This design was run with a modified .lib file in place of the original IHP SG13G2 PDK's. Gate delays, capacitances and power were changed (see the excerpt below), so these are not the results of the original IHP SG13G2. The PDK's .lef, .gds and wire RC files are unchanged.

## src/rtl/level_sequencer.sv

```systemverilog
// Game controller: walks the player through the level instances, holds each level in reset
// while it loads, shows win/lose banners, and owns the lives counter and level advance policy.
module level_sequencer #(
  parameter int NUM_LEVELS    = 3,
  parameter int LIVES_INIT    = 3,
  parameter int BANNER_FRAMES = 120,
  parameter int RESET_HOLD    = 4,
  localparam int SEL_W        = (NUM_LEVELS > 1) ? $clog2(NUM_LEVELS) : 1
) (
  input  logic                  vga_clock,
  input  logic                  reset,
  input  logic                  start_button,
  input  logic                  frame_tick,
  input  logic [NUM_LEVELS-1:0] level_win,
  input  logic [NUM_LEVELS-1:0] level_lose,
  output logic [NUM_LEVELS-1:0] level_reset_n,
  output logic [SEL_W-1:0]      level_select,
  output logic [3:0]            lives,
  output logic [2:0]            state
);

  localparam int HOLD_W = (RESET_HOLD > 1) ? $clog2(RESET_HOLD) : 1;
  localparam int FRM_W  = (BANNER_FRAMES > 1) ? $clog2(BANNER_FRAMES) : 1;

  localparam logic [HOLD_W-1:0] HOLD_LAST = HOLD_W'(RESET_HOLD - 1);
  localparam logic [FRM_W-1:0]  FRM_LAST  = FRM_W'(BANNER_FRAMES - 1);
  localparam logic [SEL_W-1:0]  SEL_LAST  = SEL_W'(NUM_LEVELS - 1);
  localparam logic [3:0]        LIVES_RST = 4'(LIVES_INIT);

  typedef enum logic [2:0] {
    S_IDLE     = 3'd0,
    S_LOAD     = 3'd1,
    S_PLAY     = 3'd2,
    S_WON      = 3'd3,
    S_LOST     = 3'd4,
    S_GAMEOVER = 3'd5,
    S_COMPLETE = 3'd6
  } state_t;

  state_t                  state_q, state_d;
  logic [SEL_W-1:0]        sel_q, sel_d;
  logic [3:0]              lives_q, lives_d;
  logic [HOLD_W-1:0]       hold_q, hold_d;
  logic [FRM_W-1:0]        frame_q, frame_d;
  logic                    start_q;
  logic [NUM_LEVELS-1:0]   rstn_q, rstn_d;
  logic                    start_edge;
  logic                    win_sel, lose_sel;

  assign start_edge = start_button & ~start_q;
  assign win_sel    = level_win[sel_q];
  assign lose_sel   = level_lose[sel_q];

  // start_q resets high so a button held through reset cannot start a game
  always_ff @(posedge vga_clock or negedge reset) begin
    if (!reset) begin
      state_q <= S_IDLE;
      sel_q   <= '0;
      lives_q <= LIVES_RST;
      hold_q  <= '0;
      frame_q <= '0;
      start_q <= 1'b1;
      rstn_q  <= '0;
    end else begin
      state_q <= state_d;
      sel_q   <= sel_d;
      lives_q <= lives_d;
      hold_q  <= hold_d;
      frame_q <= frame_d;
      start_q <= start_button;
      rstn_q  <= rstn_d;
    end
  end

  always_comb begin
    state_d = state_q;
    sel_d   = sel_q;
    lives_d = lives_q;
    hold_d  = hold_q;
    frame_d = frame_q;
    case (state_q)
      S_IDLE: begin
        if (start_edge) state_d = S_LOAD;
      end
      S_LOAD: begin
        if (hold_q == HOLD_LAST) begin
          state_d = S_PLAY;
          hold_d  = '0;
        end else begin
          hold_d = hold_q + 1'b1;
        end
      end
      S_PLAY: begin
        if (win_sel) begin
          state_d = S_WON;
        end else if (lose_sel) begin
          state_d = S_LOST;
          if (lives_q != '0) lives_d = lives_q - 4'd1;
        end
      end
      S_WON, S_LOST: begin
        if (frame_tick) begin
          if (frame_q == FRM_LAST) begin
            frame_d = '0;
            if (state_q == S_WON) begin
              if (sel_q == SEL_LAST) begin
                state_d = S_COMPLETE;
              end else begin
                sel_d   = sel_q + 1'b1;
                state_d = S_LOAD;
              end
            end else begin
              state_d = (lives_q == '0) ? S_GAMEOVER : S_LOAD;
            end
          end else begin
            frame_d = frame_q + 1'b1;
          end
        end
      end
      S_GAMEOVER, S_COMPLETE: begin
        if (start_edge) begin
          state_d = S_LOAD;
          sel_d   = '0;
          lives_d = LIVES_RST;
        end
      end
      default: state_d = S_IDLE;
    endcase
  end

  // Level reset follows the registered state, so it lags a state change by one cycle
  always_comb begin
    rstn_d = '0;
    if (state_q == S_PLAY || state_q == S_WON || state_q == S_LOST) rstn_d[sel_q] = 1'b1;
  end

  assign level_reset_n = rstn_q;
  assign level_select  = sel_q;
  assign lives         = lives_q;
  assign state         = state_q;

endmodule
```

## config.mk

```make
export PLATFORM = ihp-sg13g2
export DESIGN_NAME = level_sequencer
export DESIGN_NICKNAME = d
export VERILOG_FILES = /design/src/rtl/level_sequencer.sv
export SDC_FILE = /design/constraint.sdc
export NUM_CORES = 1
export LEC_CHECK = 0
export ABC_AREA = 1
export BUFFER_PORTS_ARGS = -buffer_cell sg13g2_buf_4
export CAP_MARGIN = 40
export CELL_PAD_IN_SITES_DETAIL_PLACEMENT = 1
export CELL_PAD_IN_SITES_GLOBAL_PLACEMENT = 1
export CORE_MARGIN = 24
export CORE_UTILIZATION = 47
export DETAILED_ROUTE_END_ITERATION = 10
export GPL_TIMING_DRIVEN = 0
export LIB_FILES = /design/modified/sg13g2_stdcell_typ_1p20V_25C.lib
export PLACE_DENSITY = 0.95
export SLEW_MARGIN = 15
export SYNTH_ARGS = -nofsm -noshare
export SYNTH_HDL_FRONTEND = slang
export SYNTH_SLANG_ARGS = --single-unit
```

## constraint.sdc

```tcl
create_clock -name vga_clock -period 3.3 [get_ports vga_clock]
set_input_delay 0.66 -clock vga_clock [delete_from_list [all_inputs] [get_ports vga_clock]]
set_output_delay 0.66 -clock vga_clock [all_outputs]
set_load 0.05 [all_outputs]
```

## ihp-sg13g2_excerpts/config.mk

```make
# From ihp-sg13g2/config.mk (excerpt)
# The design's config.mk overrides what is set with ?=.
export DONT_USE_CELLS += \
sg13g2_lgcp_1 \
sg13g2_sighold \
sg13g2_slgcp_1 \
sg13g2_dfrbp_2
export IO_PLACER_V ?= Metal2
export IO_PLACER_H ?= Metal3
export MIN_ROUTING_LAYER    ?= Metal2
export MAX_ROUTING_LAYER    ?= Metal5
```

## ihp-sg13g2_excerpts/tech.lef

```lef
# From ihp-sg13g2/lef/sg13g2_tech.lef (excerpt)
LAYER Metal1
  TYPE ROUTING ;
  DIRECTION HORIZONTAL ;
  PITCH 0.42 ;
  WIDTH 0.16 ;
END Metal1
LAYER Metal2
  TYPE ROUTING ;
  DIRECTION VERTICAL ;
  PITCH 0.48 ;
  WIDTH 0.20 ;
END Metal2
LAYER Metal3
  TYPE ROUTING ;
  DIRECTION HORIZONTAL ;
  PITCH 0.42 ;
  WIDTH 0.20 ;
END Metal3
LAYER Metal4
  TYPE ROUTING ;
  DIRECTION VERTICAL ;
  PITCH 0.48 ;
  WIDTH 0.20 ;
END Metal4
LAYER Metal5
  TYPE ROUTING ;
  DIRECTION HORIZONTAL ;
  PITCH 0.42 ;
  WIDTH 0.20 ;
END Metal5
# From ihp-sg13g2/lef/sg13g2_stdcell.lef (excerpt)
SITE CoreSite
  CLASS CORE ;
  SIZE 0.48 BY 3.78 ;
END CoreSite
```

## ihp-sg13g2_excerpts/setRC.tcl

```tcl
# From ihp-sg13g2/setRC.tcl (excerpt)
# Resistance in kohm and capacitance in pF, per um of wire. Final timing uses extracted values instead.
set_layer_rc -layer Metal2 -resistance 2.53519E-03 -capacitance 1.69121E-04
set_layer_rc -layer Metal3 -resistance 1.54329E-03 -capacitance 1.82832E-04
set_layer_rc -layer Metal4 -resistance 6.31424E-04 -capacitance 1.66454E-04
set_layer_rc -layer Metal5 -resistance 6.84051E-04 -capacitance 8.57431E-05
set_wire_rc -signal -resistance 2.07259E-03 -capacitance 1.73072E-04
set_wire_rc -clock -resistance 2.48603E-03 -capacitance 1.44812E-04
```

## ihp-sg13g2_excerpts/modified/cells.lib

```liberty
/* modified .lib (not the original values) */
/* Excerpt of the modified library that the flow read. Cells: for some kinds of gate, the type with
   the most instances after synthesis of run 1. It also covers part of the worst setup path after
   layout of run 1. Some of that path's arcs have their delay table, with only the index points near
   the path's slews and loads. Further tables are examples, with their first few index points only.
   Everything else is left out. */
/* /design/modified/sg13g2_stdcell_typ_1p20V_25C.lib (modified) */
library (sg13g2_stdcell_typ_1p20V_25C) {
  delay_model : table_lookup;
  capacitive_load_unit (1,pf);
  leakage_power_unit : "1pW";
  time_unit : "1ns";
  voltage_unit : "1V";
  nom_voltage : 1.2;
  power_lut_template (POWER_7x7ds1) {
    variable_1 : input_transition_time;
    variable_2 : total_output_net_capacitance;
  }
  lu_table_template (TIMING_DELAY_7x7ds1) {
    variable_1 : input_net_transition;
    variable_2 : total_output_net_capacitance;
  }
  power_lut_template (passive_POWER_7x1ds1) {
    variable_1 : input_transition_time;
  }
  cell (sg13g2_a21oi_1) {
    area : 9.072;
    cell_leakage_power : 164.847;
    pin (Y) {
      direction : "output";
      function : "!((A1*A2)+B1)";
      timing () {
        related_pin : "A1";
        timing_sense : negative_unate;
        timing_type : combinational;
        cell_rise (TIMING_DELAY_7x7ds1) {
          index_1 ("0.0186, 0.0966");
          index_2 ("0.001, 0.0234");
          values ( \
            "0.0501939, 0.191212", \
            "0.0777331, 0.225943" \
          );
        }
      }
      internal_power () {
        related_pin : "B1";
        rise_power (POWER_7x7ds1) {
          index_1 ("0.0186, 0.0966");
          index_2 ("0.001, 0.0234");
          values ( \
            "0.00160949, 0.00193062", \
            "0.00156683, 0.00175201" \
          );
        }
      }
    }
    pin (A1) {
      direction : "input";
      capacitance : 0.00244128;
    }
    pin (A2) {
      direction : "input";
      capacitance : 0.00247009;
    }
    pin (B1) {
      direction : "input";
      capacitance : 0.00233141;
    }
  }
  cell (sg13g2_and2_1) {
    area : 9.072;
    cell_leakage_power : 310.999;
    pin (X) {
      direction : "output";
      function : "(A*B)";
      timing () {
        related_pin : "A";
        timing_sense : positive_unate;
        timing_type : combinational;
        cell_rise (TIMING_DELAY_7x7ds1) {
          index_1 ("0.0186, 0.0966, 0.174");
          index_2 ("0.001, 0.0234");
          values ( \
            "0.108728, 0.221534", \
            "0.161519, 0.275922", \
            "0.196162, 0.31192" \
          );
        }
      }
    }
    pin (A) {
      direction : "input";
      capacitance : 0.00251713;
    }
    pin (B) {
      direction : "input";
      capacitance : 0.00251076;
    }
  }
  cell (sg13g2_buf_1) {
    area : 7.2576;
    pin (X) {
      direction : "output";
      function : "A";
      timing () {
        related_pin : "A";
        timing_sense : positive_unate;
        timing_type : combinational;
        cell_rise (TIMING_DELAY_7x7ds1) {
          index_1 ("0.0186, 0.0966");
          index_2 ("0.0234, 0.039, 0.0648");
          values ( \
            "0.162594, 0.224036, 0.325455", \
            "0.210411, 0.271954, 0.373213" \
          );
        }
      }
    }
    pin (A) {
      direction : "input";
      capacitance : 0.00181071;
    }
  }
  cell (sg13g2_buf_8) {
    area : 23.5872;
    cell_leakage_power : 1475.43;
    pin (X) {
      direction : "output";
      function : "A";
    }
    pin (A) {
      direction : "input";
      capacitance : 0.00685262;
    }
  }
  cell (sg13g2_dfrbpq_1) {
    area : 48.9888;
    cell_leakage_power : 816.826;
    pin (Q) {
      direction : "output";
      function : "IQ";
      timing () {
        related_pin : "CLK";
        timing_sense : non_unate;
        timing_type : rising_edge;
        cell_rise (TIMING_DELAY_7x7ds1) {
          index_1 ("0.0186, 0.0966, 0.174");
          index_2 ("0.0234, 0.039, 0.0648");
          values ( \
            "0.381076, 0.45558, 0.579196", \
            "0.446687, 0.52139, 0.644391", \
            "0.49063, 0.565314, 0.688296" \
          );
        }
      }
    }
    pin (CLK) {
      direction : "input";
      capacitance : 0.00274198;
      internal_power () {
        rise_power (passive_POWER_7x1ds1) {
          index_1 ("0.0186, 0.0966, 0.174");
          values ( \
            "0.00983165, 0.00948784, 0.00951134" \
          );
        }
      }
    }
    pin (D) {
      direction : "input";
      capacitance : 0.00140542;
    }
    pin (RESET_B) {
      direction : "input";
      capacitance : 0.00503579;
    }
    ff (IQ,IQN) {
      clear : "RESET_B'";
      clocked_on : "CLK";
      next_state : "D";
    }
  }
  cell (sg13g2_inv_1) {
    area : 5.4432;
    cell_leakage_power : 152.468;
    pin (Y) {
      direction : "output";
      function : "!(A)";
    }
    pin (A) {
      direction : "input";
      capacitance : 0.00255203;
    }
  }
  cell (sg13g2_inv_2) {
    area : 7.2576;
    pin (Y) {
      direction : "output";
      function : "!(A)";
      timing () {
        related_pin : "A";
        timing_sense : negative_unate;
        timing_type : combinational;
        cell_fall (TIMING_DELAY_7x7ds1) {
          index_1 ("0.174, 0.3294, 0.6408, 1.263");
          index_2 ("0.001, 0.0468");
          values ( \
            "0.0549916, 0.193523", \
            "0.069034, 0.258401", \
            "0.0880594, 0.354278", \
            "0.11309, 0.487013" \
          );
        }
      }
    }
    pin (A) {
      direction : "input";
      capacitance : 0.00505064;
    }
  }
  cell (sg13g2_nand2_1) {
    area : 7.2576;
    cell_leakage_power : 175.49;
    pin (Y) {
      direction : "output";
      function : "!(A*B)";
    }
    pin (A) {
      direction : "input";
      capacitance : 0.00251076;
    }
    pin (B) {
      direction : "input";
      capacitance : 0.00259096;
    }
  }
  cell (sg13g2_nand2_2) {
    area : 10.8864;
    pin (Y) {
      direction : "output";
      function : "!(A*B)";
      timing () {
        related_pin : "A";
        timing_sense : negative_unate;
        timing_type : combinational;
        cell_fall (TIMING_DELAY_7x7ds1) {
          index_1 ("0.174, 0.3294");
          index_2 ("0.001, 0.0468");
          values ( \
            "0.0840386, 0.286122", \
            "0.106106, 0.36476" \
          );
        }
      }
    }
    pin (A) {
      direction : "input";
      capacitance : 0.00486471;
    }
    pin (B) {
      direction : "input";
      capacitance : 0.00497042;
    }
  }
  cell (sg13g2_nor2_1) {
    area : 7.2576;
    cell_leakage_power : 212.284;
    pin (Y) {
      direction : "output";
      function : "!(A+B)";
      internal_power () {
        related_pin : "B";
        rise_power (POWER_7x7ds1) {
          index_1 ("0.0186, 0.0966, 0.174");
          index_2 ("0.001, 0.0234");
          values ( \
            "0.00169615, 0.0020134", \
            "0.00163281, 0.00182107", \
            "0.00174982, 0.00180427" \
          );
        }
      }
    }
    pin (A) {
      direction : "input";
      capacitance : 0.00258458;
    }
    pin (B) {
      direction : "input";
      capacitance : 0.0024812;
    }
  }
  cell (sg13g2_nor2_2) {
    area : 10.8864;
    pin (Y) {
      direction : "output";
      function : "!(A+B)";
      timing () {
        related_pin : "B";
        timing_sense : negative_unate;
        timing_type : combinational;
        cell_rise (TIMING_DELAY_7x7ds1) {
          index_1 ("0.0186, 0.0966, 0.174");
          index_2 ("0.001, 0.0234");
          values ( \
            "0.0369625, 0.118187", \
            "0.061386, 0.158558", \
            "0.0739537, 0.192319" \
          );
        }
      }
    }
    pin (A) {
      direction : "input";
      capacitance : 0.00493282;
    }
    pin (B) {
      direction : "input";
      capacitance : 0.00476367;
    }
  }
  cell (sg13g2_nor3_2) {
    area : 16.3296;
    pin (Y) {
      direction : "output";
      function : "!(A+B+C)";
      timing () {
        related_pin : "C";
        timing_sense : negative_unate;
        timing_type : combinational;
        cell_rise (TIMING_DELAY_7x7ds1) {
          index_1 ("0.0186, 0.0966");
          index_2 ("0.001, 0.0468, 0.078");
          values ( \
            "0.0550945, 0.301696, 0.465003", \
            "0.0827376, 0.336578, 0.500739" \
          );
        }
      }
    }
    pin (A) {
      direction : "input";
      capacitance : 0.00489574;
    }
    pin (B) {
      direction : "input";
      capacitance : 0.00488903;
    }
    pin (C) {
      direction : "input";
      capacitance : 0.00473607;
    }
  }
  cell (sg13g2_o21ai_1) {
    area : 9.072;
    cell_leakage_power : 268.477;
    pin (Y) {
      direction : "output";
      function : "!((A1+A2)*B1)";
      timing () {
        related_pin : "A1";
        timing_sense : negative_unate;
        timing_type : combinational;
        cell_rise (TIMING_DELAY_7x7ds1) {
          index_1 ("0.0186, 0.0966");
          index_2 ("0.001, 0.0234");
          values ( \
            "0.0962518, 0.322023", \
            "0.137302, 0.368686" \
          );
        }
      }
    }
    pin (A1) {
      direction : "input";
      capacitance : 0.003911;
    }
    pin (A2) {
      direction : "input";
      capacitance : 0.0038751;
    }
    pin (B1) {
      direction : "input";
      capacitance : 0.00372317;
    }
  }
  cell (sg13g2_xnor2_1) {
    area : 14.5152;
    cell_leakage_power : 325.261;
    pin (Y) {
      direction : "output";
      function : "!(A^B)";
      timing () {
        related_pin : "A";
        timing_sense : non_unate;
        timing_type : combinational;
        cell_rise (TIMING_DELAY_7x7ds1) {
          index_1 ("0.0186, 0.0966, 0.174");
          index_2 ("0.001, 0.0234");
          values ( \
            "0.0658193, 0.225562", \
            "0.0991447, 0.264485", \
            "0.119847, 0.298104" \
          );
        }
      }
    }
    pin (A) {
      direction : "input";
      capacitance : 0.00573423;
    }
    pin (B) {
      direction : "input";
      capacitance : 0.00519008;
    }
  }
}
```

(results with the modified .lib)
### Word level (Yosys, flattened, before mapping)

Cells that the tools add are included.

* add/sub/neg operators: 4
* muxes and demuxes: 30
* eq/ne operators: 20
* bitwise gates (word level): 2
* reductions and logical operators: 15
* $lt $le $gt $ge: 2

Operators with widths (count)
* 3-bit two-way mux: 10
* 2-bit != test, second input constant: 9
* 4-bit two-way mux: 4
* 2-bit two-way mux: 6
* 3-bit case mux with 4 select lines: 1
* 5-bit AND reduction: 2
* 3-bit == test, second input constant: 3
* 4-bit case mux with 2 select lines: 1
* 7-bit by 1-bit adder with 7-bit output, second input constant: 1
* 7-bit == test, second input constant: 1
* 7-bit two-way mux: 1
* 3-bit by 2-bit == test with 1-bit output, second input constant: 2
* 6-bit AND reduction: 1
* 2-bit by 1-bit adder with 2-bit output, second input constant: 2
* 1-bit binary-select mux with 2-bit select: 2
* 2-bit == test, second input constant: 2
* 4-bit zero test: 1
* 2-bit case mux with 2 select lines: 1
* 2-bit nonzero test: 2
* 4-bit nonzero test: 1
* 2-bit OR reduction: 2
* 4-bit by 1-bit subtractor with 4-bit output, second input constant: 1
* 3-bit by 1-bit == test with 1-bit output, second input constant: 1
* 3-bit zero test: 1
* 12 further kinds: 15

* input bits: 10
* output and inout port bits: 12
* register bits: 22

### Logic depth before layout (Yosys ltp)

Gate-level depths: netlist of run 1.

* depth in word-level cells: 6
* mapped depth: 11
* gate-level depth less buffers: 10

### Worst setup path after synthesis of run 1

Ideal clock, no wire load.

* path kind: register -> register
* start point: register state_q[0] (netlist: state[0])
* end point: register frame_q[5]
* buffers on the path: 0
* slack: 1.612 ns
* arrival: 1.467 ns
* required time: 3.079 ns
* setup time: 0.221 ns
* stages on the path, launching flop included: 8
* clock period less this slack: 1.688 ns
* cell sequence: dfrbpq_1 nand2_2 nor2_2 nor2_2 nor2_2 nor2b_2 nor2_1 nor3_2

* word-level cells in the longest chain between the ends: 3

RTL lines
* start, declared: RTL line 40 `state_t state_q, state_d;`
* start signal, assigned: RTL line 65 `state_q <= state_d;`
* 3-bit by 2-bit == test with 1-bit output or 3-bit == test (tied branches): RTL line 81 `case (state_q)`
* 2-bit OR reduction *: RTL line 81
* 2-bit AND reduction (no line) *
* end signal, assigned: RTL line 69 `frame_q <= frame_d;`
* end, declared: RTL line 44 `logic [FRM_W-1:0] frame_q, frame_d;`

Every way passes the cells marked *; elsewhere a longest branch is shown, timed or not.
A chain may end at the register's enable or synchronous reset.

### Final worst setup path of run 1

* start point: register state_q[2] (netlist: state[2])
* end point: register frame_q[6]

Same word-level chain as after synthesis.

### The excerpt's cells in the synthesized netlist of run 1

Cells by type
* inv_1: count 30, area of all instances 163.3 µm²
* nor2_1: count 29, area of all instances 210.5 µm²
* dfrbpq_1: count 22, area of all instances 1077.8 µm²
* a21oi_1: count 21, area of all instances 190.5 µm²
* nand2_1: count 20, area of all instances 145.2 µm²
* nor2_2: count 10, area of all instances 108.9 µm²
* nand2_2: count 7, area of all instances 76.2 µm²
* nor3_2: count 4, area of all instances 65.3 µm²
* inv_2: count 4, area of all instances 29.0 µm²
* o21ai_1: count 3, area of all instances 27.2 µm²
* xnor2_1: count 2, area of all instances 29.0 µm²
* buf_8: count 1, area of all instances 23.6 µm²
* and2_1: count 1, area of all instances 9.1 µm²
* other types (9): count 39, area of all instances 381.0 µm²
* total: count 193, area of all instances 2536.5 µm²

### Cell delays on the worst setup path of the routed design of run 1

With extracted wires. A load is pins plus wire; the timer also models wire resistance, so a delay can differ from the table's value at that load.

* path kind: register -> register
* clock arrival at the launching flip-flop: 0.2754 ns

Arc by arc
* dfrbpq_1: pins CLK to Q, edges rise to rise, wire delay to the input 0.0000 ns, input slew 0.0612 ns, fanout 8, load capacitance 0.0480 pF, cell delay 0.5342 ns
* inv_2: pins A to Y, edges rise to fall, wire delay to the input 0.0007 ns, input slew 0.3425 ns, fanout 2, load capacitance 0.0107 pF, cell delay 0.1106 ns
* nor3_2: pins C to Y, edges fall to rise, wire delay to the input 0.0000 ns, input slew 0.0845 ns, fanout 3, load capacitance 0.0158 pF, cell delay 0.1602 ns
* nor2_2: pins A to Y, edges rise to fall, wire delay to the input 0.0002 ns, input slew 0.1741 ns, fanout 5, load capacitance 0.0263 pF, cell delay 0.1483 ns
* nor2_2: pins B to Y, edges fall to rise, wire delay to the input 0.0007 ns, input slew 0.0976 ns, fanout 3, load capacitance 0.0111 pF, cell delay 0.1056 ns
* buf_1: pins A to X, edges rise to rise, wire delay to the input 0.0001 ns, input slew 0.0869 ns, fanout 8, load capacitance 0.0361 pF, cell delay 0.2544 ns
* nand2_2: pins A to Y, edges rise to fall, wire delay to the input 0.0002 ns, input slew 0.2153 ns, fanout 2, load capacitance 0.0158 pF, cell delay 0.1600 ns
* nor2_2: pins B to Y, edges fall to rise, wire delay to the input 0.0001 ns, input slew 0.1210 ns, fanout 2, load capacitance 0.0101 pF, cell delay 0.1075 ns
* nor2_1: pins B to Y, edges rise to fall, wire delay to the input 0.0000 ns, input slew 0.0871 ns, fanout 1, load capacitance 0.0054 pF, cell delay 0.0656 ns
* nor2_2: pins B to Y, edges fall to rise, wire delay to the input 0.0000 ns, input slew 0.0440 ns, fanout 1, load capacitance 0.0049 pF, cell delay 0.0599 ns

* arrival: 1.9839 ns
* required time: 3.3775 ns
* slack: 1.3937 ns

(results with the modified .lib)
==> results.sh, run 1 <==
export IMPL_status="complete, no violations"
export IMPL_vias=1292
export IMPL_clock_latency_ps=280
export IMPL_clockRootBuffer="buf_4"
export IMPL_ys_flop_type="dfrbpq_1"
export IMPL_via_per_inst=5.74
export IMPL_powerDensity_nw_per_um2=417
export IMPL_nFillCells=377
export IMPL_cts_resized_gates=0
export IMPL_syn_avg_cell_area_um2=13.1
export IMPL_pin_count=22
export IMPL_dp_hpwl_mm=4.30
export IMPL_yosysTopAreaCell="dfrbpq_1"
export IMPL_hold_path_endpoint="frame_q[1]"
export IMPL_nWellTaps=0
export IMPL_maxSlewHeadroom_pct=86.3
export IMPL_cts_buffers=5
export IMPL_start_util_pct=50.8
export IMPL_r2r_end="frame_q[6]"
export IMPL_wire_per_inst_um=23.1
export IMPL_wirelength_mm=5.19
export IMPL_synth_top_area_share_pct=42.5
export IMPL_cts_tree="done"
export IMPL_rrSetupSlack_ps=1390
export IMPL_maxSlewViolCount=0
export IMPL_clk_pin_slew_ps=60
export IMPL_fin_crit_ps=1910
export IMPL_busiest_layer="Metal2"
export IMPL_setup_viol=0
export IMPL_ir_drop_mv=3.92
export IMPL_grt_max_degree=9
export IMPL_tightestPinTransition_ps=343
export IMPL_drc=0
export IMPL_syn_num_nets=203
export IMPL_antenna_left=0
export IMPL_grt_setup_unrepaired="false"
export IMPL_cts_setup_buffers=0
export IMPL_place_port_buffers=21
export IMPL_grt_pass1_wl_mm=8.62
export IMPL_final_setup_tns_ps=0
export IMPL_antenna_found_initial=0
export IMPL_track_usage_pct=5.36
export IMPL_start_kind="flip-flop"
export IMPL_core_area_um2=5000
export IMPL_switchingPower_uw=526
export IMPL_r2r_start="state[2]"
export IMPL_cp_top_family="simple AND/OR/NAND/NOR gates"
export IMPL_critPathKind="reg2reg"
export IMPL_crit_arrival_ps=1980
export IMPL_clock_fmax_ghz=0.525
export IMPL_num_antenna_cells=0
export IMPL_synthesis_instances=193
export IMPL_finalCritPeriodShare_pct=57.8
export IMPL_p_leak_uw=0.213
export IMPL_cts_hold_buffers=0
export IMPL_syn_area_um2=2540
export IMPL_placed_area_um2=2870
export IMPL_synth_commonest_cells="inv_1 (30), nor2_1 (29), dfrbpq_1 (22), a21oi_1 (21), nand2_1 (20)"
export IMPL_drv_fanout=0
export IMPL_synth_most_common_cell="inv_1"
export IMPL_final_area_um2=2970
export IMPL_worst_r2r_cell_count=9
export IMPL_synth_area_leaders="dfrbpq_1 (42%), nor2_1 (8.3%), a21oi_1 (7.5%)"
export IMPL_synth_seq_cells=22
export IMPL_finClkSkew_ps=5.06
export IMPL_htreeDepth=2
export IMPL_synth_cell_types=22
export IMPL_clockBufferDepth=2
export IMPL_required_ps=3380
export IMPL_intPower_uw=712
export IMPL_drt_first_pass_iters=4
export IMPL_max_cap_violations=0
export IMPL_gp_congestion=0.466
export IMPL_yosysWarningCount=1
export IMPL_rows=18
export IMPL_area_growth_pct=17.2
export IMPL_power_switching_share_pct=42.5
export IMPL_overflow=0
export IMPL_metal2_usage_pct=15.1
export IMPL_die_area_um2=14800
export IMPL_metal4_usage_pct=0
export IMPL_crit_chain="inv_2 > nor3_2 > nor2_2 > nor2_2 > buf_1 > nand2_2 > nor2_2 > nor2_1 > nor2_2"
export IMPL_worstHoldStart="frame_q[1]"
export IMPL_pwr_share_seq_pct=42.9
export IMPL_cp_slowest_cell="dfrbpq_1"
export IMPL_drive_gt1_share_pct=26.2
export IMPL_seq_area_frac_synth_pct=42.5
export IMPL_fp_dieW_um=121
export IMPL_hold_class="reg2reg"
export IMPL_critical_path_buf_inv_count=2
export IMPL_critPathMaxFanout=8
export IMPL_grt_pass1_vias=1356
export IMPL_finalHoldViolCount=0
export IMPL_die_h_um=121
export IMPL_cp_common_cell="nor2_2"
export IMPL_clkPwrFrac_pct=9.7
export IMPL_clock_sinks=22
export IMPL_critPathCaptureType="flip-flop"
export IMPL_critical_path_max_stage_delay_ps=530
export IMPL_hold_path_depth=2
export IMPL_metal3_usage_pct=7.27
export IMPL_first_iter_violations=82
export IMPL_combPwrFrac_pct=47.4
export IMPL_nNetsFinal=235
==> cell type report <==
cell class              instances  area (µm²)  area share, %
inverters                      35         203           6.84
clock buffers                   7         102           3.42
plain buffers                   1        23.6          0.794
flip-flops and latches         22        1080           36.3
repair buffers                 25         334           11.2
multi-input cells             135        1230           41.5
==> worst reg2reg max path, delay by kind of cell, from the launching register on <==
kind,cells,stage delay (ps)
buf+inv,2,360
flops,1,530
simple gates,7,820
==> state kept, by name (all words and copies together), names as in the netlist <==
register	cells
frame_q	7
hold_q	2
level_reset_n	3
level_select	2
lives	4
start_q	1
state	3
==> cell families (layout without fill, tap and decap cells) <==
logic type | after synthesis | count (layout) | share of synthesized area, %
compound gates | 26 | 26 | 9.73
xor+xnor | 3 | 3 | 1.72
flops | 22 | 22 | 42.5
simple gates | 106 | 106 | 37.1
buf+inv | 36 | 68 | 8.94
==> worst max-delay path by stage <==
stage          slack [ps]         start  cells past startpoint    endpoint
2_1_floorplan        1610      state[0]                      7  frame_q[5]
3_3_place_gp         1620  level_win[0]                     10    state[0]
3_5_place_dp         1430      state[2]                      9  frame_q[6]
4_1_cts              1400      state[2]                      9  frame_q[6]
5_1_grt              1200      state[2]                      9  frame_q[6]
6_report             1390      state[2]                      9  frame_q[6]
==> through the flow <==
stage / setup WS [ps] / hold WS, ps / cells / util [%] / total power [µW]
after global routing: 1200 / 504 / 225 / 59.5 / 1340
final: 1390 / 450 / 225 / 59.5 / 1240
after floorplan: 1610 / 406 / 193 / - / 934
after detailed placement: 1430 / 424 / 218 / 57.4 / 1130
after global placement: 1620 / 422 / 214 / 56.9 / 1070
after CTS: 1400 / 454 / 225 / 59.5 / 1250
==> metal layers <==
| metal | wire length, µm | share of wire (%) |
|---|---|---|
| Metal3 | 1990 | 38 |
| Metal4 | 132 | 2.5 |
| Metal5 | 0 | 0 |
| Metal2 | 3070 | 59 |
==> cell usage in the layout, fill, tap and decap left out, types with 2 or more instances in the layout <==
master    Yosys  routed
a21oi_1      21      21
nand2_1      20      20
dfrbpq_1     22      22
inv_2         4       4
nor3_1        9       9
o21ai_1       3       3
inv_1        30      30
buf_4         0      28
nor2b_1      12      12
nand2_2       7       7
nor2_1       29      29
buf_1         0       4
nor2_2       10      10
nor3_2        4       4
a21oi_2       2       2
nand3_1      10      10
xnor2_1       2       2
nor2b_2       2       2
==> power by group through the flow <==
stage               Clock (µW)  Combinational (µW)  Sequential (µW)
floorplan                    0                 334              600
global placement             0                 545              528
detailed placement           0                 591              537
CTS                        124                 592              533
global route               134                 664              545
finish                     120                 586              532
Note: power is estimated with default switching activity, not from simulation.
==> run 2, diff against run 1 <==
--- a/config.mk
+++ b/config.mk
@@ -5,17 +5,17 @@
 export SDC_FILE = /design/constraint.sdc
 export NUM_CORES = 1
 export LEC_CHECK = 0
-export ABC_AREA = 1
+export ABC_AREA = 0
 export BUFFER_PORTS_ARGS = -buffer_cell sg13g2_buf_4
 export CAP_MARGIN = 40
 export CELL_PAD_IN_SITES_DETAIL_PLACEMENT = 1
 export CELL_PAD_IN_SITES_GLOBAL_PLACEMENT = 1
 export CORE_MARGIN = 24
-export CORE_UTILIZATION = 47
+export CORE_UTILIZATION = 44
 export DETAILED_ROUTE_END_ITERATION = 10
 export GPL_TIMING_DRIVEN = 0
 export LIB_FILES = /design/modified/sg13g2_stdcell_typ_1p20V_25C.lib
-export PLACE_DENSITY = 0.95
+export PLACE_DENSITY = 0.91
 export SLEW_MARGIN = 15
 export SYNTH_ARGS = -nofsm -noshare
 export SYNTH_HDL_FRONTEND = slang
==> constraint.sdc (replaced) <==
create_clock -name vga_clock -period 1.8 [get_ports vga_clock]
set_input_delay 0.36 -clock vga_clock [delete_from_list [all_inputs] [get_ports vga_clock]]
set_output_delay 0.36 -clock vga_clock [all_outputs]
set_load 0.05 [all_outputs]
(results with the modified .lib)
==> results.sh, run 2 <==
export IMPL_seq_area_frac_synth_pct=47.1
export IMPL_num_antenna_cells=0
export IMPL_area_growth_pct=34.9
export IMPL_final_cell_mix="buf_1 (32), buf_4 (28), nand2_1 (19), o21ai_1 (19), dfrbpq_1 (16)"
export IMPL_finalHoldViolCount=0
export IMPL_finClkSkew_ps=12.7
export IMPL_antenna_found_initial=0
export IMPL_clock_latency_ps=280
export IMPL_drt_first_pass_iters=4
export IMPL_grt_max_degree=9
export IMPL_maxSlewViolCount=0
export IMPL_dp_hpwl_mm=3.93
export IMPL_via_per_inst=6.48
export IMPL_cts_tree="done"
export IMPL_nNetsFinal=220
export IMPL_wl_metal4_um=401
export IMPL_power_uw=1970
export IMPL_drv_fanout=0
export IMPL_nWellTaps=0
export IMPL_critPathMaxFanout=8
export IMPL_crit_arrival_ps=2010
export IMPL_htreeDepth=2
export IMPL_route_top_layer_used="Metal4"
export IMPL_clock_fmax_ghz=0.502
export IMPL_critPathCaptureType="flip-flop"
export IMPL_nFillCells=338
export IMPL_clockRootBuffer="buf_4"
export IMPL_violations="negative setup slack"
export IMPL_die_area_um2=14400
export IMPL_synth_cell_types=25
export IMPL_cp_top_family="compound AO/OA/AOI/OAI gates"
export IMPL_maxSlewHeadroom_pct=85.9
export IMPL_ir_drop_mv=3.72
export IMPL_fin_util_pct=63.0
export IMPL_pin_count=22
export IMPL_first_iter_violations=132
export IMPL_grt_pass1_wl_mm=9.13
export IMPL_critical_path_max_stage_delay_ps=390
export IMPL_syn_area_um2=2290
export IMPL_clock_sinks=22
export IMPL_wire_per_inst_um=30.7
export IMPL_required_ps=1820
export IMPL_cp_slowest_cell="dfrbpq_2"
export IMPL_syn_avg_cell_area_um2=15.7
export IMPL_rows=18
export IMPL_largest_reg_flops=7
export IMPL_route_metal3_wl_mm=2.33
export IMPL_tightestPinTransition_ps=355
export IMPL_yosysWarningCount=1
export IMPL_core_area_um2=4900
export IMPL_synth_seq_cells=22
export IMPL_cp_common_cell="o21ai_1"
export IMPL_cts_buffers=5
export IMPL_start_util_pct=46.7
export IMPL_yosysTopAreaCell="dfrbpq_1"
export IMPL_clk_pin_slew_ps=80
export IMPL_synth_top_area_share_pct=47.1
export IMPL_synthesis_instances=146
export IMPL_vias=1367
export IMPL_setup_viol=6
export IMPL_powerDensity_nw_per_um2=637
export IMPL_final_common_cell="buf_1"
export IMPL_wl_metal2_mm=3.75
export IMPL_gp_congestion=0.481
export IMPL_wirelength_mm=6.48
export IMPL_grt_setup_unrepaired="true"
export IMPL_synth_area_leaders="dfrbpq_1 (47%), o21ai_1 (7.5%), nand2_1 (6.7%)"
export IMPL_clockBufferDepth=2
export IMPL_syn_num_nets=156
export IMPL_synth_most_common_cell="dfrbpq_1"
export IMPL_fin_crit_ps=1990
export IMPL_drc=0
export IMPL_timing_final_ws_setup_ps=-193
export IMPL_synth_commonest_cells="dfrbpq_1 (22), nand2_1 (21), o21ai_1 (19), nor2_1 (12), inv_1 (9)"
export IMPL_hold_class="in2reg"
export IMPL_largest_register="frame_q"
export IMPL_ys_flop_type="dfrbpq_1"
export IMPL_critPathKind="reg2reg"
export IMPL_start_kind="flip-flop"
export IMPL_fp_dieW_um=120
export IMPL_place_port_buffers=21
export IMPL_grt_pass1_vias=1297
export IMPL_status="complete, but fails checks"
export IMPL_p_leak_uw=0.200
export IMPL_die_h_um=120
export IMPL_max_cap_violations=0
export IMPL_drive_gt1_share_pct=27.5
export IMPL_crit_chain="buf_8 > nor2b_2 > a22oi_1 > o21ai_1 > nand3_1 > buf_2 > o21ai_1"
export IMPL_antenna_left=0
export IMPL_critical_path_buf_inv_count=2
export IMPL_track_usage_pct=5.81
export IMPL_finalCritPeriodShare_pct=111
export IMPL_overflow=0
[run 2: cell count changes after synthesis, moves of 5 or more]
cell     delta
mux2_1      +5
nor2_2     -10
inv_1      -21
nor2_1     -17
nor2b_1     -5
nand2_2     -6
a22oi_1     +5
a21oi_1    -14
o21ai_1    +16
nor3_1      -6
[run 2: final timing paths]
check	start	endpoint	slack, ps	cells after the start
max in group asynchronous	reset	lives[0]	530	3
min in group asynchronous	reset	state[1]	810	2
max reg2reg	level_select[0]	lives[0]	-190	7
min reg2reg	frame_q[0]	frame_q[0]	500	1
max	level_select[0]	lives[0]	-190	7
min	start_button	start_q	260	2
[run 2: cell families after synthesis]
logic type	Yosys count	share of synthesized area [%]
and+or+nand+nor	64	23.4
AOI/OAI and AO/OA	34	14.5
DFF	22	47.1
buffers and inverters	14	6.34
xor gates and xnor gates	6	3.81
muxes	6	4.84
[run 2: worst register-to-register path: cells and delay by family (launching register included)]
kind | cells | stage delay (ps)
DFF | 1 | 390
AOI/OAI and AO/OA | 3 | 540
and+or+nand+nor | 2 | 430
buffers and inverters | 2 | 370
[run 2: cell type report]
cell class	count	area [µm²]	share of cell area, %
sequential	22	1090	35.3
multi-input combinational	110	1110	35.9
buffer	2	47.2	1.53
clock buffer	8	109	3.53
timing repair buffer	60	682	22.1
inverter	9	50.8	1.65
[run 2: per-layer routing]
layer	GRT usage [%]	up-vias
Metal5	0	-
Metal4	0.0660	0
Metal3	7.54	67
Metal2	16.7	656
Metal1	-	644
[run 2: through the flow]
stage                     worst slack, ps  area [µm²]  std cells  setup TNS, ps  hold slack, ps
after floorplan                     -62.5        2300        146           -187             432
after global placement              -58.3        2610        167           -247             451
after detailed placement             -441        2670        175          -3340             459
after CTS                           -78.4        2950        198           -310             255
after global routing                 -294        3090        211          -1750             237
final                                -193        3090        211           -745             256
[run 2: repair_timing]
item,in CTS,in global routing
gates resized for setup,19,12
setup buffers,17,15
pin swaps,12,10
hold buffers,0,0
gates cloned,0,0
endpoints found under the setup margin,13,13
[run 2: power by group]
group          total, µW  switching (µW)  internal [µW]
Clock                241             121            120
Sequential           856            85.2            771
Combinational        869             516            354
